===== config.mk =====
export PLATFORM = asap7
export DESIGN_NAME = redmule_ctx_sched
export DESIGN_NICKNAME = d
export VERILOG_FILES = /design/src/rtl/redmule_ctx_sched.sv
export SDC_FILE = /design/constraint.sdc
export NUM_CORES = 1
export LEC_CHECK = 0
export BUFFER_PORTS_ARGS = -buffer_cell BUFx4_ASAP7_75t_R
export CORE_ASPECT_RATIO = 1.75
export CORE_MARGIN = 2
export CORE_UTILIZATION = 25
export CORNER = BC
export CTS_BUF_LIST = BUFx16f_ASAP7_75t_R
export CTS_CLUSTER_DIAMETER = 5
export DETAILED_ROUTE_END_ITERATION = 8
export GPL_TIMING_DRIVEN = 0
export SLEW_MARGIN = 20
export SYNTH_ARGS = -nofsm -noshare
export SYNTH_HDL_FRONTEND = slang
export SYNTH_SLANG_ARGS = --single-unit

===== constraint.sdc =====
# times in ps, capacitances in fF
create_clock -name clk_i -period 195 [get_ports clk_i]
set_clock_uncertainty 5 [all_clocks]
set_input_delay 9.75 -clock clk_i [delete_from_list [all_inputs] [get_ports clk_i]]
set_output_delay 9.75 -clock clk_i [all_outputs]
set_load 0.5 [all_outputs]

===== src/rtl/redmule_ctx_sched.sv =====
// Purpose: tracks N_CONTEXT job slots (FREE/ACQUIRED/QUEUED/RUNNING) and dispatches them to the engine in commit order.
// Latency: grant is combinational; a commit into an idle scheduler gives start_o two cycles later; evt/err/abort pulse one cycle after their cause.
// Backpressure: acq_gnt_o drops while no slot is FREE; committed jobs wait in the FIFO while a job runs. Optional watchdog: REDMULE_SCHED_WATCHDOG_EN.
module redmule_ctx_sched #(
  parameter int unsigned N_CONTEXT      = 2,
  parameter int unsigned TIMEOUT_CYCLES = 65535
) (
  input  logic                                                  clk_i,
  input  logic                                                  rst_ni,
  input  logic                                                  clear_i,
  input  logic                                                  acq_req_i,
  output logic                                                  acq_gnt_o,
  output logic [((N_CONTEXT > 1) ? $clog2(N_CONTEXT) : 1)-1:0]  acq_id_o,
  input  logic                                                  commit_i,
  input  logic [((N_CONTEXT > 1) ? $clog2(N_CONTEXT) : 1)-1:0]  commit_id_i,
  output logic                                                  err_o,
  output logic                                                  start_o,
  output logic [((N_CONTEXT > 1) ? $clog2(N_CONTEXT) : 1)-1:0]  start_id_o,
  input  logic                                                  done_i,
  output logic                                                  evt_o,
  output logic                                                  abort_o,
  output logic                                                  busy_o,
  output logic [((N_CONTEXT > 1) ? $clog2(N_CONTEXT) : 1):0]    n_free_o
);

  localparam int unsigned CtxW = (N_CONTEXT > 1) ? $clog2(N_CONTEXT) : 1;

  typedef enum logic [1:0] {FREE, ACQUIRED, QUEUED, RUNNING} slot_e;
  typedef enum logic [1:0] {IDLE, START, RUN} state_e;

  slot_e           slot_q [N_CONTEXT];
  state_e          state_q;
  logic [CtxW-1:0] fifo_q [N_CONTEXT];
  logic [CtxW-1:0] rd_ptr, wr_ptr;
  logic [CtxW:0]   fifo_cnt;

  logic            any_free;
  logic [CtxW-1:0] free_id;
  logic [CtxW:0]   n_free;
  logic            commit_ok;
  logic            push, pop;
  logic            timeout;
  logic            run_end;

  function automatic logic [CtxW-1:0] ptr_inc(input logic [CtxW-1:0] p);
    return (p == CtxW'(N_CONTEXT - 1)) ? '0 : p + 1'b1;
  endfunction

`ifdef REDMULE_SCHED_WATCHDOG_EN
  localparam int unsigned WdW = (TIMEOUT_CYCLES > 1) ? $clog2(TIMEOUT_CYCLES) : 1;
  logic [WdW-1:0] wd_cnt;
  logic           abort_q;
  assign timeout = (state_q == RUN) && !done_i && (wd_cnt == WdW'(TIMEOUT_CYCLES - 1));
  assign abort_o = abort_q;
`else
  assign timeout = 1'b0;
  assign abort_o = 1'b0;
`endif

  // Lowest-index free slot, free-slot count and legality of the incoming commit, all from registered slot state.
  always_comb begin
    any_free  = 1'b0;
    free_id   = '0;
    n_free    = '0;
    commit_ok = 1'b0;
    for (int i = N_CONTEXT - 1; i >= 0; i--) begin
      if (slot_q[i] == FREE) begin
        any_free = 1'b1;
        free_id  = CtxW'(i);
        n_free   = n_free + (CtxW + 1)'(1);
      end
      if (commit_i && commit_id_i == CtxW'(i) && slot_q[i] == ACQUIRED) begin
        commit_ok = 1'b1;
      end
    end
  end

  assign acq_gnt_o = acq_req_i && any_free && !clear_i;
  assign acq_id_o  = free_id;
  assign n_free_o  = n_free;
  assign busy_o    = (state_q != IDLE) || (fifo_cnt != '0);
  assign push      = commit_ok;
  assign pop       = (state_q == START);
  assign run_end   = (state_q == RUN) && (done_i || timeout);

  // Slot lifecycle, dispatch FIFO, dispatch FSM and registered pulse outputs.
  always_ff @(posedge clk_i or negedge rst_ni) begin
    if (!rst_ni) begin
      for (int i = 0; i < N_CONTEXT; i++) begin
        slot_q[i] <= FREE;
        fifo_q[i] <= '0;
      end
      rd_ptr     <= '0;
      wr_ptr     <= '0;
      fifo_cnt   <= '0;
      state_q    <= IDLE;
      start_o    <= 1'b0;
      start_id_o <= '0;
      evt_o      <= 1'b0;
      err_o      <= 1'b0;
`ifdef REDMULE_SCHED_WATCHDOG_EN
      wd_cnt     <= '0;
      abort_q    <= 1'b0;
`endif
    end else if (clear_i) begin
      for (int i = 0; i < N_CONTEXT; i++) begin
        slot_q[i] <= FREE;
      end
      rd_ptr   <= '0;
      wr_ptr   <= '0;
      fifo_cnt <= '0;
      state_q  <= IDLE;
      start_o  <= 1'b0;
      evt_o    <= 1'b0;
      err_o    <= 1'b0;
`ifdef REDMULE_SCHED_WATCHDOG_EN
      wd_cnt   <= '0;
      abort_q  <= 1'b0;
`endif
    end else begin
      start_o <= 1'b0;
      evt_o   <= 1'b0;
      err_o   <= commit_i && !commit_ok;
`ifdef REDMULE_SCHED_WATCHDOG_EN
      abort_q <= timeout;
`endif
      // Each event targets a slot in a distinct state, so these never collide on one slot.
      for (int i = 0; i < N_CONTEXT; i++) begin
        if (acq_gnt_o && acq_id_o == CtxW'(i))    slot_q[i] <= ACQUIRED;
        if (commit_ok && commit_id_i == CtxW'(i)) slot_q[i] <= QUEUED;
        if (pop && start_id_o == CtxW'(i))        slot_q[i] <= RUNNING;
        if (run_end && start_id_o == CtxW'(i))    slot_q[i] <= FREE;
      end
      if (push) begin
        fifo_q[wr_ptr] <= commit_id_i;
        wr_ptr         <= ptr_inc(wr_ptr);
      end
      if (pop) begin
        rd_ptr <= ptr_inc(rd_ptr);
      end
      fifo_cnt <= fifo_cnt + (CtxW + 1)'(push) - (CtxW + 1)'(pop);
      case (state_q)
        IDLE: begin
          if (fifo_cnt != '0) begin
            state_q    <= START;
            start_o    <= 1'b1;
            start_id_o <= fifo_q[rd_ptr];
          end
        end
        START: begin
          state_q <= RUN;
`ifdef REDMULE_SCHED_WATCHDOG_EN
          wd_cnt  <= '0;
`endif
        end
        RUN: begin
          if (done_i) begin
            state_q <= IDLE;
            evt_o   <= 1'b1;
          end else if (timeout) begin
            state_q <= IDLE;
          end
`ifdef REDMULE_SCHED_WATCHDOG_EN
          else begin
            wd_cnt <= wd_cnt + 1'b1;
          end
`endif
        end
        default: state_q <= IDLE;
      endcase
    end
  end

endmodule

# --- Yosys cells after proc, flatten, opt, wreduce, memory -nomap -nowiden ---
# Cells that the tools add are included.
classes:
  div_mod_pow: 0
  n_lt_le_gt_ge: 3
  bitwise: 6
  n_reduce_logical: 32
  n_eq_ne: 6
  multipliers: 0
  n_mux: 40
  shift: 0
  add_sub_neg: 5
ops:
  columns: ["operator", "count"]
  rows:
  - ["$mux W2", 13]
  - ["$mux W1", 23]
  - ["$logic_and A1 B1 Y1", 17]
  - ["$reduce_bool A5 Y1", 2]
  - ["$reduce_bool A2 Y1", 4]
  - ["$eq A2 B1 Y1 const B", 3]
  - ["$logic_not A2 Y1", 3]
  - ["$ne A3 B3 Y1 const B", 2]
  - ["$pmux W2 S3", 1]
  - ["$ge A2 B2 Y1 const B", 2]
  - ["$mux W4", 1]
  - ["$not A1 Y1", 4]
  - ["$not A1 Y2", 2]
  - ["$reduce_and A2 Y1", 2]
  - ["$reduce_and A3 Y1", 1]
  - ["$add A1 B1 Y1 const B", 2]
  - ["$add A2 B1 Y2", 1]
  - ["$add A2 B1 Y2 const B", 1]
  - ["$bwmux W2", 1]
  - ["$eq A2 B2 Y1 const B", 1]
  - ["$logic_not A1 Y1", 2]
  - ["$lt A2 B1 Y1 const B", 1]
  - ["$sub A2 B1 Y2", 1]
  - ["$demux W1 S1", 1]
  - ["$logic_or A1 B1 Y1", 1]
totals:
  inputBits: 7
  mem_bits_ro: 0
  output_inout_bits: 10
  wordCells: 104
  latchBits: 0
  ff_bits: 16
  mem_count: 0
  mem_bits_rw: 0

# --- Logic depth before layout (Yosys ltp) ---
depth:
  word_depth: 11
  ltp_mapped: 7
  depth_no_buf: 5

# --- Worst setup path before layout ---
# No wires, ideal clock.
synth_timing:
  path_kind: "register to register"
  start: "reg slot_q[3] (netlist bit)"
  end: "reg fifo_cnt[1]"
  stages_incl_launch_ff: 7
  path_buffers: 1
  required_time_ps: 175.4
  arrival_ps: 150.1
  period_less_slack_ps: 169.7
  setup_ps: 14.6
  slack_ps: 25.3
  path_cell_list: "DFFASRHQNx1 NAND2x1 OA33x2 BUFx6f OR3x1 AND4x1 AO21x2"
synth_via:
  elab_chain_cells: 6
synth_rtl:
  columns: ["item", "line", "text"]
  rows:
  - ["from (decl)", "31", "slot_e slot_q [N_CONTEXT];"]
  - ["from (signal, indexed assignment)", "90", "slot_q[i] <= FREE;"]
  - ["from (signal, indexed assignment)", "107", "slot_q[i] <= FREE;"]
  - ["from (signal, indexed assignment)", "129", "if (acq_gnt_o && acq_id_o == CtxW'(i)) slot_q[i] <= ACQUIRED;"]
  - ["$eq A2 B1 Y1", "72", "if (commit_i && commit_id_i == CtxW'(i) && slot_q[i] == ACQUIRED) begin"]
  - ["$logic_and A1 B1 Y1", "72", null]
  - ["$mux W1", "72", null]
  - ["$add A2 B1 Y2", "141", "fifo_cnt <= fifo_cnt + (CtxW + 1)'(push) - (CtxW + 1)'(pop);"]
  - ["$sub A2 B1 Y2", "141", null]
  - ["$mux W2", "105", "end else if (clear_i) begin"]
  - ["to (signal assigned)", "141", null]
  - ["to (decl)", "35", "logic [CtxW:0] fifo_cnt;"]
# No other way between the ends.
# A chain may end at the register's enable or synchronous reset.

# --- Worst setup path after layout ---
# Ends and elaborated chain as after synthesis.

==> run summary <==
status -> finished clean
Placeable Area -> 52.1 um^2
total global-route track usage -> 2.56%
total gr overflow -> 0
slowest CP cell -> DFFASRHQNx1
placed inst area -> 17.6 um^2
First-pass DRT Iterations -> 2
power density cells -> 35600 nW/um^2
Post-Synthesis Cells -> 97
TritonCTS Buffers -> 3
CTS H-Tree Depth -> 1
type of origin of the critical path -> flop
Buf/Inv on CP -> 1
capturing point of the worst reg2reg path -> fifo_cnt[1]$_DFF_PN0_
DRC Markers -> 0
Die X -> 9.58 um
cts hold-fix bufs -> 6
Worst EP required -> 204 ps
Ports -> 17
CTS tree -> done
clock sink total -> 16
max frequency -> 5600 MHz
HPWL Detailed -> 218 um
area grow syn2layout -> 40.3%
peak supply drop -> 0.0132 V
sequential fraction of the synthesis area -> 44.5%
Crit Path Category -> reg2reg
Max-Cap Viols -> 0
global-route wire length before repair -> 426 um
critical path's largest stage delay -> 49 ps
Final WS setup -> 16.5 ps
DR vias/cell -> 4.46
P_leak -> 9.85 nW
RSZ-0062 raised after global routing -> false
count of pins over their slew limit -> 0
Post-CTS Setup Bufs -> 0
CP max FO -> 7
fin crit share -> 91.5%
HP Class -> in2reg
fin area -> 19.1 um^2
register bit count reported by yosys -> 16
num rows -> 35
DRT antenna net count -> 0
Yosys warning total -> 1
cell count along the critical path -> 6
final wirelength -> 263 um
Worst Path Arrival -> 188 ps
r2r worst-path depth -> 6
largest net degree at the start of global routing -> 17
Final min period -> 178 ps
# resized after CTS -> 0
Clock Path Buffers -> 2
Die ar. -> 132 um^2
CP endpoint -> fifo_cnt[1]$_DFF_PN0_
Final #Nets -> 143
PortBufs -> 13
slew margin rel. -> 83.2%
final setup TNS -> 0 ps
Placer Congestion -> 0.491
Initial DRC Count -> 19
CP Launch Point -> slot_q[3]$_DFFE_PN0P_
Worst Hold Margin -> 4.30 ps
synth top area cells -> DFFASRHQNx1, AND2x2, XNOR2x2
area of the mapped netlist -> 13.6 um^2
vias -> 915
R2R Setup Slk -> 17 ps
Antenna diodes -> 0
Slew @ Worst Pin -> 53.7 ps
Worst-Skew Late Latency -> 28 ps
dominant synthesized flop cell -> DFFASRHQNx1
Root Buffer -> BUFx16f
crit-path cells -> NAND2x1, OA33x2, BUFx6f, OR3x1, AND4x1, AO21x2
vias in the first global route -> 910
CP Capture Type -> flop
asr flop ratio synth -> 100%
DP Worst Slack -> 18.6 ps
Initial Util -> 26.2%
count of different cell masters after synthesis -> 26
Final Hold Fails -> 0
Yosys top cell by area -> DFFASRHQNx1
reg-to-reg startpoint -> slot_q[3]$_DFFE_PN0P_
die height -> 13.8 um
Top delay family on crit path -> simple AND/OR/NAND/NOR gates
most frequent cells in the layout -> DFFASRHQNx1, TIEHIx1, INVx1, BUFx4, AND2x2
Yosys top cell area share -> 44.5%
Clk pin slew, worst setup/hold paths -> 7 ps
# setup viols final -> 0
fraction of layout cells with a size suffix above 1 -> 41.5%
post-layout power -> 0.681 mW
Syn Area/Cell -> 0.140 um^2
WL/cell -> 1.28 um
-- report_power, final --
part,leakage [nW],total (mW),switching [mW],internal [mW]
Sequential,1.71,0.189,0.0408,0.148
Combinational,7.12,0.298,0.108,0.189
Clock,1.01,0.194,0.0520,0.142
Total,9.85,0.681,0.201,0.480
-- final cells by class --
class,count,area (um^2)
flip-flops and latches,16,6.07
inverters,15,0.656
fillers,267,33.0
tie cells,17,0.744
multi-input cells,59,6.30
well taps,70,2.04
plain buffers,5,0.510
clock buffers,3,0.962
clock inverters,1,0.0583
repair buffers,19,1.76
-- tightest hold or removal path: cells and delay by family --
family	cells	cell delay [ps]
compound gates	1	9
buf+inv	2	28
-- synth_stat cells, types with 2 or more instances --
cell	number
OR3x1	5
OA211x2	3
XNOR2x2	5
AO21x1	3
BUFx6f	2
AND4x1	5
AND2x2	11
AND3x1	2
INVx1	15
NAND2x1	9
OA21x2	3
NOR2x1	3
DFFASRHQNx1	16
BUFx2	3
-- per-stage QoR --
step | util, % | cells
6_report | 36.7 | 205
5_1_grt | 36.7 | 205
4_1_cts | 36.7 | 205
3_5_place_dp | 33.9 | 195
3_3_place_gp | 33.9 | 195
2_1_floorplan | - | 112
-- routing by layer --
layer / global-route usage [%] / routed length [um] / up-vias
M1: - / - / 375
M2: 4.33 / 87 / 485
M3: 5.48 / 142 / 45
M4: 0.910 / 20 / 10
M5: 1.70 / 13 / 0
M6: 0 / 0 / 0
M7: 0 / 0 / -
-- how the worst min path moves through the flow --
stage	startpoint	end	slack [ps]	depth (start not counted)
floorplan	rst_ni	err_o$_DFF_PN0_	-12	0
global placement	rst_ni	slot_q[3]$_DFFE_PN0P_	14	1
detailed placement	rst_ni	slot_q[3]$_DFFE_PN0P_	14	1
CTS	clear_i	slot_q[1]$_DFFE_PN0P_	3	3
global route	clear_i	slot_q[1]$_DFFE_PN0P_	5	3
finish	clear_i	slot_q[1]$_DFFE_PN0P_	4	3
-- logic make-up (layout without fill, tap and decap cells) --
group                     Yosys count  in the layout  synth area share, %
buffers and inverters              20             43                 8.57
other                               2             17                0.642
xor gates and xnor gates            5              5                 5.89
DFF                                16             16                 44.5
and+or+nand+nor                    39             39                 26.9
AOI/OAI and AO/OA                  15             15                 13.5
-- flip-flops by register name, indices dropped and copies added (netlist names) --
register    count
fifo_cnt        2
err_o           1
start_id_o      1
fifo_q          2
rd_ptr          1
evt_o           1
start_o         1
slot_q          4
wr_ptr          1
state_q         2
Note: power is estimated with default switching activity, not from simulation.
